<file path="src/rtl/sweep_sequencer.sv">
// Two-axis servo sweep: scans H then V, returns to the brightest position on each axis.
// Optional ABORT input is enabled by defining SWEEP_SEQUENCER_ABORT_EN.
module sweep_sequencer #(
  parameter int H_STEPS      = 16,
  parameter int V_STEPS      = 8,
  parameter int SETTLE_TICKS = 2
) (
  input  logic        CLK,
  input  logic        RST,
  input  logic        TICK,
  input  logic        START,
  input  logic [11:0] V_IN,
  input  logic        V_VALID,
`ifdef SWEEP_SEQUENCER_ABORT_EN
  input  logic        ABORT,
`endif
  output logic        STEP_L,
  output logic        STEP_R,
  output logic        STEP_U,
  output logic        STEP_D,
  output logic [11:0] MAX_V,
  output logic [7:0]  BEST_H,
  output logic [7:0]  BEST_V,
  output logic        BUSY,
  output logic        DONE,
  output logic [2:0]  STAT
);

  localparam logic [2:0] S_IDLE   = 3'd0;
  localparam logic [2:0] S_HSWEEP = 3'd1;
  localparam logic [2:0] S_HRET   = 3'd2;
  localparam logic [2:0] S_VSWEEP = 3'd3;
  localparam logic [2:0] S_VRET   = 3'd4;
  localparam logic [2:0] S_DONE   = 3'd5;

  localparam logic [7:0] H_LAST    = 8'(H_STEPS - 1);
  localparam logic [7:0] V_LAST    = 8'(V_STEPS - 1);
  localparam logic [3:0] SETTLE_LD = 4'(SETTLE_TICKS);

  logic [2:0]  r_state;
  logic        r_busy;
  logic        r_done;
  logic [11:0] r_v_lat;
  logic [11:0] r_max_v;
  logic [7:0]  r_best_h;
  logic [7:0]  r_best_v;
  logic [7:0]  r_h_pos;
  logic [7:0]  r_v_pos;
  logic [3:0]  r_settle;
  logic        r_step_l;
  logic        r_step_r;
  logic        r_step_u;
  logic        r_step_d;

  logic [2:0]  w_state_nxt;
  logic        w_busy_nxt;
  logic        w_done_nxt;
  logic        w_step_l_nxt;
  logic        w_step_r_nxt;
  logic        w_step_u_nxt;
  logic        w_step_d_nxt;
  logic        w_abort;
  logic        w_sample;
  logic        w_h_more;
  logic        w_v_more;
  logic        w_new_max;

`ifdef SWEEP_SEQUENCER_ABORT_EN
  assign w_abort = ABORT;
`else
  assign w_abort = 1'b0;
`endif

  // A sample TICK is one that arrives after the settle wait has fully elapsed.
  assign w_sample  = TICK && (r_settle == 4'd0);
  assign w_h_more  = (r_h_pos < H_LAST);
  assign w_v_more  = (r_v_pos < V_LAST);
  assign w_new_max = (r_v_lat > r_max_v);

  // State register with registered status flags.
  always_ff @(posedge CLK) begin
    if (RST) begin
      r_state <= S_IDLE;
      r_busy  <= 1'b0;
      r_done  <= 1'b0;
    end else begin
      r_state <= w_state_nxt;
      r_busy  <= w_busy_nxt;
      r_done  <= w_done_nxt;
    end
  end

  // Next-state decision.
  always_comb begin
    w_state_nxt = r_state;
    if (w_abort) begin
      w_state_nxt = S_IDLE;
    end else begin
      case (r_state)
        S_IDLE, S_DONE: begin
          if (START) w_state_nxt = S_HSWEEP;
          else       w_state_nxt = r_state;
        end
        S_HSWEEP: begin
          if (w_sample && !w_h_more) w_state_nxt = S_HRET;
          else                       w_state_nxt = S_HSWEEP;
        end
        S_HRET: begin
          if (TICK && (r_h_pos == r_best_h)) w_state_nxt = S_VSWEEP;
          else                               w_state_nxt = S_HRET;
        end
        S_VSWEEP: begin
          if (w_sample && !w_v_more) w_state_nxt = S_VRET;
          else                       w_state_nxt = S_VSWEEP;
        end
        S_VRET: begin
          if (TICK && (r_v_pos == r_best_v)) w_state_nxt = S_DONE;
          else                               w_state_nxt = S_VRET;
        end
        default: w_state_nxt = S_IDLE;
      endcase
    end
  end

  // Output decode: status flags follow the next state, step pulses follow the deciding TICK.
  always_comb begin
    w_busy_nxt   = (w_state_nxt >= S_HSWEEP) && (w_state_nxt <= S_VRET);
    w_done_nxt   = (w_state_nxt == S_DONE);
    w_step_l_nxt = 1'b0;
    w_step_r_nxt = 1'b0;
    w_step_u_nxt = 1'b0;
    w_step_d_nxt = 1'b0;
    if (w_abort) begin
      w_step_l_nxt = 1'b0;
    end else begin
      case (r_state)
        S_HSWEEP: w_step_r_nxt = w_sample && w_h_more;
        S_HRET:   w_step_l_nxt = TICK && (r_h_pos != r_best_h);
        S_VSWEEP: w_step_u_nxt = w_sample && w_v_more;
        S_VRET:   w_step_d_nxt = TICK && (r_v_pos != r_best_v);
        default:  w_step_l_nxt = 1'b0;
      endcase
    end
  end

  // Datapath: voltage latch, peak tracking, position counters and settle timer.
  always_ff @(posedge CLK) begin
    if (RST) begin
      r_v_lat  <= 12'd0;
      r_max_v  <= 12'd0;
      r_best_h <= 8'd0;
      r_best_v <= 8'd0;
      r_h_pos  <= 8'd0;
      r_v_pos  <= 8'd0;
      r_settle <= 4'd0;
      r_step_l <= 1'b0;
      r_step_r <= 1'b0;
      r_step_u <= 1'b0;
      r_step_d <= 1'b0;
    end else begin
      if (V_VALID) r_v_lat <= V_IN;
      r_step_l <= w_step_l_nxt;
      r_step_r <= w_step_r_nxt;
      r_step_u <= w_step_u_nxt;
      r_step_d <= w_step_d_nxt;
      if (!w_abort) begin
        case (r_state)
          S_IDLE, S_DONE: begin
            if (START) begin
              r_max_v  <= 12'd0;
              r_best_h <= 8'd0;
              r_best_v <= 8'd0;
              r_h_pos  <= 8'd0;
              r_v_pos  <= 8'd0;
              r_settle <= SETTLE_LD;
            end
          end
          S_HSWEEP, S_VSWEEP: begin
            if (TICK && (r_settle != 4'd0)) begin
              r_settle <= r_settle - 4'd1;
            end else if (w_sample) begin
              // Strict compare: the first position to reach a value keeps it.
              if (w_new_max) begin
                r_max_v <= r_v_lat;
                if (r_state == S_HSWEEP) r_best_h <= r_h_pos;
                else                     r_best_v <= r_v_pos;
              end
              if (w_step_r_nxt) begin
                r_h_pos  <= r_h_pos + 8'd1;
                r_settle <= SETTLE_LD;
              end
              if (w_step_u_nxt) begin
                r_v_pos  <= r_v_pos + 8'd1;
                r_settle <= SETTLE_LD;
              end
            end
          end
          S_HRET: begin
            if (w_step_l_nxt)  r_h_pos  <= r_h_pos - 8'd1;
            else if (TICK)     r_settle <= SETTLE_LD;
          end
          S_VRET: begin
            if (w_step_d_nxt)  r_v_pos  <= r_v_pos - 8'd1;
          end
          default: r_settle <= r_settle;
        endcase
      end
    end
  end

  assign STEP_L = r_step_l;
  assign STEP_R = r_step_r;
  assign STEP_U = r_step_u;
  assign STEP_D = r_step_d;
  assign MAX_V  = r_max_v;
  assign BEST_H = r_best_h;
  assign BEST_V = r_best_v;
  assign BUSY   = r_busy;
  assign DONE   = r_done;
  assign STAT   = r_state;

endmodule

</file>
<file path="config.mk">
export PLATFORM = ihp-sg13g2
export DESIGN_NAME = sweep_sequencer
export DESIGN_NICKNAME = d
export VERILOG_FILES = /design/src/rtl/sweep_sequencer.sv
export SDC_FILE = /design/constraint.sdc
export NUM_CORES = 1
export LEC_CHECK = 0
export CAP_MARGIN = 10
export CORE_ASPECT_RATIO = 1.75
export CORE_MARGIN = 25
export CORE_UTILIZATION = 34
export CTS_CLUSTER_DIAMETER = 40
export DETAILED_ROUTE_END_ITERATION = 8
export DONT_BUFFER_PORTS = 1
export PLACE_DENSITY = 0.46
export SYNTH_ARGS = -nofsm -noshare
export SYNTH_HDL_FRONTEND = slang
export SYNTH_SLANG_ARGS = --single-unit
export TNS_END_PERCENT = 100
</file>
<file path="constraint.sdc">
create_clock -name CLK -period 4.4 [get_ports CLK]
set_clock_uncertainty 0.2 [all_clocks]
set_input_delay 0 -clock CLK [delete_from_list [all_inputs] [get_ports CLK]]
set_output_delay 0 -clock CLK [all_outputs]
set_load 0.02 [all_outputs]
</file>
==> results.py, run 1 <==
metrics = {
    "outcome": {
        "status": "finished with violations",
        "violations": "max-fanout violations",
    },
    "final_layout": {
        "fin_area_sq_um": 9660,
        "area_delta_synth_final_pct": 22.3,
        "layout_common_cells": "dfrbpq_1, tiehi, o21ai_1",
        "final_nets": 658,
        "antenna_cells": 0,
        "drive_gt1_share_pct": 4.15,
    },
    "timing": {
        "hold_violations": 0,
        "drv_fanout": 1,
        "min_period_ns": 2.11,
        "slew_headroom_pct": 86.3,
        "finalSetupViolations": 0,
        "fin_tns_setup_ns": 0,
        "final.period_utilization_pct": 48.0,
        "max_freq_mhz": 474,
        "worst_pin_slew_ns": 0.345,
        "rsz0062_at_grt": "no",
        "finalMaxSlewViolations": 0,
    },
    "detailed_routing": {
        "avgRoutedWirePerCell_um": 28.0,
        "dr.first_iter.drc_count": 214,
        "ant_nets": 0,
        "firstDrtPassIters": 4,
        "route.detailed.drc": 0,
        "viasPerCell": 5.94,
        "wl_um": 18200,
        "num_vias": 3864,
    },
    "worst_setup_path": {
        "critPathArrivalTime_ns": 2.09,
        "crit_slowest_cell": "dfrbpq_1",
        "cpMostUsedCell": "nand2b_1",
        "start_kind": "flip-flop",
        "cp_max_fo": 8,
        "slowest_delay_ns": 0.29,
        "cp_cell_sequence": "xor2_1 > nor4_1 > nand2b_1 > nor4_2 > nor3_2 > nand2b_1 > buf_1 > mux2_1",
        "path_class": "flip-flop to flip-flop",
        "cp-end-kind": "flip-flop",
        "critPathRequiredTime_ns": 4.38,
    },
    "floorplan": {
        "ios": 54,
        "die_h_um": 252,
        "core_area_sq_um": 22500,
        "rows": 52,
        "n_tap_cell": 0,
        "initial_core_util_pct": 35.0,
        "die-area_sq_um": 41600,
        "die_w_um": 165,
    },
    "grt": {
        "grt_overflow_total": 0,
        "grt_pass1_vias": 3819,
        "grt_usage_pct": 6.09,
        "grt_max_degree": 45,
        "antenna_found_initial": 0,
        "grt_pass1_wl_um": 27400,
    },
    "power_and_ir_drop": {
        "vdd_ir_drop_max_mv": 4.84,
        "power_leakage_uw": 0.851,
        "powerDensity_nw_per_um2": 184,
    },
    "synthesis": {
        "synth_largest_area_cell": "dfrbpq_1",
        "synthDistinctLibCells": 36,
        "seq_area_frac_synth_pct": 42.8,
        "yosys.area.top_type_share_pct": 42.8,
        "ys_top_cells_by_area": "dfrbpq_1, o21ai_1, and2_1",
        "netlist_instances": 526,
        "ys_warn_count": 1,
        "ys_ff_latch": 69,
        "syn_area_per_cell_sq_um": 15.0,
        "syn-cell-area_sq_um": 7890,
        "synth_flop_cell": "dfrbpq_1",
    },
    "clock_tree": {
        "cts_sinks": 69,
        "cts_tree": "done",
        "clk_latency_ns": 0.31,
        "clockBufferDepth": 2,
        "clock_tree.root_cell": "buf_8",
        "cts_buffers": 17,
        "post-cts-setup-buffers": 0,
        "h-tree-depth": 4,
        "clk_pin_slew_ns": 0.03,
    },
    "placement": {
        "place_area_sq_um": 8140,
        "place_congestion": 0.485,
        "port_buffers": 0,
        "dpl.hpwl_um": 13900,
    },
    "run": {
        "cap_violations": 0,
    },
    "worst_hold_path": {
        "min_path_type": "primary input to flip-flop",
    },
}
## cell families (layout without fill, tap and decap cells)
group	count (synthesis)	after routing	synth area share, %
AOI/OAI and AO/OA	108	108	13.1
other	1	69	0.0920
xor gates and xnor gates	28	28	5.15
buffers and inverters	54	110	6.07
muxes	17	17	4.16
DFF	69	69	42.8
and+or+nand+nor	249	249	28.6
## worst max-delay path: cells and delay by family, from the launching register on
family	cells	cell delay, ns
xor gates and xnor gates	1	0.14
muxes	1	0.17
buffers and inverters	1	0.24
DFF	1	0.29
and+or+nand+nor	5	0.94
## Yosys cell counts (all sizes together), types with 4 or more instances
| library cell | instances |
|---|---|
| nor2 | 29 |
| nor3 | 21 |
| inv | 10 |
| a21oi | 41 |
| nand2 | 54 |
| or2 | 4 |
| dfrbpq | 69 |
| or3 | 4 |
| a221oi | 6 |
| xnor2 | 23 |
| buf | 44 |
| o21ai | 56 |
| and3 | 4 |
| nand2b | 30 |
| nor4 | 9 |
| mux2 | 16 |
| xor2 | 5 |
| nand4 | 10 |
| nor2b | 17 |
| and2 | 47 |
| nand3 | 14 |
## power breakdown
group	switching (uW)	internal (uW)	total [uW]
registers	10.1	861	871
clock network	230	552	783
logic	67.6	50.5	118
total	308	1460	1770
## flip-flops by register name (all words and copies together) (netlist names)
name and count:
STEP_U 1, DONE 1, STEP_D 1, r_v_pos 8, STEP_R 1, BEST_H 8, STAT 3, r_v_lat 12
STEP_L 1, BUSY 1, r_settle 4, MAX_V 12, BEST_V 8, r_h_pos 8
## timing repair
action                    in CTS  in global routing
gates resized for setup        0                  0
hold buffers                  40                  0
hold endpoints to repair      67                  0
## layer usage
layer   vias to the layer above  wire, um  GRT usage (%)
Metal1                     2024         -              -
Metal2                     1735     10200           17.0
Metal3                      105      7170           8.30
Metal4                        0       789         0.0218
Metal5                        -         0              0
## worst paths after layout
kind | startpoint | end | slack [ns] | depth (start not counted)
setup / recovery | MAX_V[7] | MAX_V[6] | 2.29 | 8
hold / removal | V_VALID | r_v_lat[1] | 0.02 | 3
setup reg to reg | MAX_V[7] | MAX_V[6] | 2.29 | 8
hold reg to reg | r_settle[3] | r_settle[3] | 0.10 | 1
## metrics by stage
step / instances / setup slack (ns) / power [uW] / utilization, % / hold slack, ns
final: 650 / 2.29 / 1770 / 42.8 / 0.0198
after global placement: 574 / 2.33 / 969 / 36.1 / -0.124
after floorplan: 594 / 2.76 / 954 / - / -0.0942
after CTS: 642 / 2.26 / 1790 / 42.6 / 0.0114
after global routing: 650 / 2.09 / 1830 / 42.8 / 0.0159
after detailed placement: 574 / 2.30 / 969 / 36.1 / -0.122
## area by class of cell
type / instances / area (sq um)
multi-input cells: 402 / 4030
repair buffers: 72 / 885
inverters: 10 / 54.4
tie cells: 69 / 501
fillers: 1427 / 12900
flip-flops and latches: 69 / 3380
clock buffers: 17 / 749
clock inverters: 11 / 59.9
Power figures use the tool's default switching activity.
==> run 2: changes to the inputs <==
clock period = 2.19 ns   (was 4.4 ns; I/O delays follow)
==> run 2 against run 1 <==
  * The run still ends with max-fanout violations unresolved
  * Power increased by 100%
  * Sequential power increased by 100%
  * Combinational power increased by 110%
  * Utilization increased by 0.24 points
  * Via count decreased by 0.60%
  * Critical path depth unchanged
  * First-iteration DRC count decreased by 3.3%
  * Sequential cell count unchanged
  * Maximum frequency increased by 8.8%
  * Critical endpoint is now MAX_V[8]
==> results.py, run 2 (synthesis gave the netlist of run 1 again) <==
metrics = {
    "placement": {
        "place_area_sq_um": 8210,
        "port_buffers": 0,
        "dpl.cell_count": 583,
        "dpl.hpwl_um": 13400,
        "place_congestion": 0.488,
    },
    "clock_tree": {
        "cts_tree": "done",
        "clock_tree.root_cell": "buf_8",
        "clk_latency_ns": 0.30,
        "cts_sinks": 69,
        "cts_buffers": 17,
        "clk_pin_slew_ns": 0.03,
        "clockBufferDepth": 2,
        "h-tree-depth": 4,
        "cts_resized": 0,
    },
    "timing": {
        "final.period_utilization_pct": 88.5,
        "worst_pin_slew_ns": 0.456,
        "min_period_ns": 1.94,
        "drv_fanout": 1,
        "finalMaxSlewViolations": 0,
        "rsz0062_at_grt": "no",
        "fin_tns_setup_ns": 0,
        "max_freq_mhz": 516,
        "hold_violations": 0,
        "slew_headroom_pct": 81.8,
        "finalSetupViolations": 0,
    },
    "worst_setup_path": {
        "path_class": "flip-flop to flip-flop",
        "reg2reg_slack_ns": 0.25,
        "cp_max_fo": 8,
        "critPathArrivalTime_ns": 1.91,
        "start_kind": "flip-flop",
        "cp-end-kind": "flip-flop",
        "critPathRequiredTime_ns": 2.17,
    },
    "final_layout": {
        "fillCellCount": 1397,
        "multi_input_comb_area_sq_um": 4030,
        "fin_area_sq_um": 9710,
        "post-route-util_pct": 43.1,
        "area_delta_synth_final_pct": 23.0,
        "layout_common_cells": "dfrbpq_1, tiehi, o21ai_1",
        "antenna_cells": 0,
        "final_nets": 666,
        "seqCellArea_sq_um": 3380,
        "drive_gt1_share_pct": 4.56,
        "fin_cells": 658,
    },
    "outcome": {
        "status": "finished with violations",
        "violations": "max-fanout violations",
    },
    "detailed_routing": {
        "route.metal3.wl_um": 7070,
        "num_vias": 3841,
        "avgRoutedWirePerCell_um": 27.4,
        "firstDrtPassIters": 4,
        "wl_um": 18000,
        "ant_nets": 0,
        "dr.first_iter.drc_count": 207,
        "wl_metal2_um": 10500,
        "route.detailed.drc": 0,
        "wl_metal4_um": 462,
        "viasPerCell": 5.84,
    },
    "grt": {
        "grt_overflow_total": 0,
        "grt_pass1_vias": 3804,
        "grt_usage_pct": 6.05,
        "grt_max_degree": 45,
        "grt_pass1_wl_um": 27200,
        "antenna_found_initial": 0,
    },
    "floorplan": {
        "rows": 52,
        "die_h_um": 252,
        "core_area_sq_um": 22500,
        "n_tap_cell": 0,
        "die_w_um": 165,
        "initial_core_util_pct": 35.0,
        "ios": 54,
        "die-area_sq_um": 41600,
    },
    "power_and_ir_drop": {
        "vdd_ir_drop_max_mv": 5.10,
        "powerDensity_nw_per_um2": 368,
        "power_leakage_uw": 0.855,
    },
    "worst_hold_path": {
        "min_path_type": "primary input to flip-flop",
    },
    "run": {
        "cap_violations": 0,
    },
}
==> run 2: area by class of cell <==
class / count / area share [%]
clock buffer: 17 / 7.72
clock inverter: 11 / 0.617
inverter: 10 / 0.561
multi-input combinational: 402 / 41.5
sequential: 69 / 34.8
tie: 69 / 5.16
timing repair buffer: 80 / 9.68
==> run 2: worst paths after layout <==
kind	start	end	cells past startpoint
min reg2reg	r_settle[3]	r_settle[3]	1
max reg2reg	MAX_V[7]	MAX_V[8]	8
min	V_VALID	r_v_lat[3]	3
max	MAX_V[7]	MAX_V[8]	8
==> run 2: worst max-delay path, stage by stage, from the launching register on <==
cell and delay [ns]:
dfrbpq_1 0.29, xor2_1 0.12, nor4_1 0.23, nand2b_1 0.15, nor4_2 0.15, nor3_2 0.09, nand2b_1 0.22, buf_2 0.20
mux2_1 0.16
==> run 2: repair_timing <==
| action | 4_1_cts | 5_1_grt |
|---|---|---|
| hold buffers | 39 | 0 |
| endpoints found under the hold margin | 64 | 0 |
| setup buffers | 0 | 0 |
==> run 2: per-layer routing <==
metal   vias up  share of wire (%)  track usage, %
Metal2     1742                 58            16.5
Metal5        -                  0               0
Metal3       68                 39            8.57
Metal4        0                2.6               0
Metal1     2031                  -               -
==> run 2: metrics by stage <==
stage	worst slack, ns	hold WS, ns	power (uW)
2_1_floorplan	0.549	-0.0942	1920
3_3_place_gp	0.282	-0.121	1950
3_5_place_dp	0.238	-0.117	1950
4_1_cts	0.115	0.00658	3610
5_1_grt	0.0863	0.0192	3700
6_report	0.251	0.0223	3580
==> run 2: power breakdown <==
group,switching [uW],internal (uW),total (uW)
Clock,478,1110,1590
Sequential,19.1,1730,1750
Combinational,138,104,242
==> run 3: changes to the inputs <==
CORE_UTILIZATION = 31   (was 34)
PLACE_DENSITY = 0.42   (was 0.46)
RECOVER_POWER = 50   (was not set)
==> run 3 against run 2 <==
  * The flow still finishes with violations (max-fanout violations)
  * Cell count fell by 0.61%
  * Worst setup slack better by 0.081 ns
  * Maximum frequency grew 4.3%
  * Via count up 0.99%
  * First-iteration DRC count is 13% higher
  * Utilization shrank 4.2 points
  * Final area shrank 0.22%
  * Sequential cell count is the same
  * Critical endpoint is now BEST_V[0]
  * Largest cell class unchanged
  * Highest routed layer unchanged
==> results.py, run 3 (synthesis gave the netlist of run 1 again) <==
metrics = {
    "worst_setup_path": {
        "reg2reg_depth": 8,
        "critPathArrivalTime_ns": 1.81,
        "critPathRequiredTime_ns": 2.14,
        "cp_max_fo": 8,
        "start_kind": "flip-flop",
        "cp-end-kind": "flip-flop",
        "path_class": "flip-flop to flip-flop",
    },
    "floorplan": {
        "n_tap_cell": 0,
        "die-area_sq_um": 44500,
        "ios": 54,
        "initial_core_util_pct": 31.6,
        "rows": 55,
        "die_h_um": 261,
        "core_area_sq_um": 24900,
        "die_w_um": 171,
    },
    "clock_tree": {
        "h-tree-depth": 4,
        "clock_tree.root_cell": "buf_8",
        "cts_buffers": 17,
        "cts_sinks": 69,
        "clk_latency_ns": 0.31,
        "cts_tree": "done",
        "clockBufferDepth": 2,
        "clk_pin_slew_ns": 0.03,
        "post-cts-setup-buffers": 0,
    },
    "placement": {
        "place_congestion": 0.498,
        "place_area_sq_um": 8180,
        "dpl.cell_count": 579,
        "port_buffers": 0,
        "dpl.hpwl_um": 13600,
    },
    "grt": {
        "grt_max_degree": 45,
        "grt_overflow_total": 0,
        "grt_pass1_vias": 3887,
        "antenna_found_initial": 0,
        "grt_usage_pct": 5.70,
        "grt_pass1_wl_um": 27800,
    },
    "detailed_routing": {
        "highest_layer": "Metal4",
        "wl_metal2_um": 10400,
        "wl_um": 18400,
        "viasPerCell": 5.93,
        "avgRoutedWirePerCell_um": 28.1,
        "firstDrtPassIters": 4,
        "route.detailed.drc": 0,
        "num_vias": 3879,
        "wl_metal4_um": 483,
        "route.metal3.wl_um": 7470,
        "ant_nets": 0,
        "dr.first_iter.drc_count": 233,
    },
    "final_layout": {
        "fin_cells": 654,
        "drive_gt1_share_pct": 4.43,
        "area_delta_synth_final_pct": 22.8,
        "antenna_cells": 0,
        "post-route-util_pct": 38.8,
        "fin_area_sq_um": 9690,
        "fillCellCount": 1624,
        "final_nets": 662,
        "layout_common_cells": "dfrbpq_1, tiehi, o21ai_1",
    },
    "timing": {
        "fin_tns_setup_ns": 0,
        "drv_fanout": 1,
        "rsz0062_at_grt": "no",
        "hold_violations": 0,
        "final.period_utilization_pct": 84.8,
        "worst_pin_slew_ns": 0.322,
        "max_freq_mhz": 538,
        "finalSetupViolations": 0,
        "min_period_ns": 1.86,
        "slew_headroom_pct": 87.1,
        "finalMaxSlewViolations": 0,
        "fin_hold_ws_ns": 0.0138,
    },
    "power_and_ir_drop": {
        "power_leakage_uw": 0.998,
        "vdd_ir_drop_max_mv": 31.3,
        "powerDensity_nw_per_um2": 370,
    },
    "worst_hold_path": {
        "holdPathStages": 5,
        "min_path_type": "primary input to flip-flop",
    },
    "run": {
        "cap_violations": 0,
    },
    "outcome": {
        "status": "finished with violations",
        "violations": "max-fanout violations",
    },
}
-- run 3: cell count changes in the layout (fill, tap and decap cells not counted) --
cell | previous run | this run
dlygate4sd3_1 | 39 | 40
buf_2 | 3 | 2
buf_1 | 38 | 34
-- run 3: final cells by class --
cell class	count	area (sq um)	area share [%]
Clock inverter	11	59.9	0.618
Inverter	10	54.4	0.562
Sequential cell	69	3380	34.9
Multi-Input combinational cell	402	4030	41.6
Clock buffer	17	749	7.73
Tie cell	69	501	5.17
Timing Repair Buffer	76	918	9.48
-- run 3: critical path, cell delays in order (launching register included) --
cell and delay, ns:
dfrbpq_1 0.30, xor2_1 0.14, nor4_1 0.21, nand2b_1 0.11, nor4_2 0.15, nor3_2 0.07
nand2b_1 0.18, buf_1 0.20, o21ai_1 0.15
-- run 3: worst paths after layout --
kind / to / slack (ns) / start
setup / recovery: BEST_V[0] / 0.33 / MAX_V[7]
hold / removal: BEST_V[6] / 0.01 / START
setup reg to reg: BEST_V[0] / 0.33 / MAX_V[7]
hold reg to reg: r_settle[3] / 0.11 / r_settle[3]
-- run 3: power breakdown --
| part | switching, uW | internal [uW] | total, uW |
|---|---|---|---|
| Clock | 489 | 1110 | 1600 |
| Combinational | 138 | 104 | 242 |
| Sequential | 18.3 | 1730 | 1750 |
| Total | 645 | 2940 | 3590 |
-- run 3: per-stage QoR --
step / total power [uW] / worst slack [ns]
2_1_floorplan: 1920 / 0.549
3_3_place_gp: 1950 / 0.351
3_5_place_dp: 1950 / 0.316
4_1_cts: 3630 / 0.163
5_1_grt: 3720 / 0.136
6_report: 3590 / 0.332
-- run 3: what timing repair did --
action,in CTS,in global routing
hold endpoints to repair,64,2
hold buffers,39,1
resized for setup,0,0
-- run 3: layer usage --
| layer | GRT usage (%) | up-vias |
|---|---|---|
| Metal5 | 0 | - |
| Metal4 | 0.0199 | 0 |
| Metal3 | 8.18 | 85 |
| Metal2 | 15.3 | 1772 |
| Metal1 | - | 2022 |
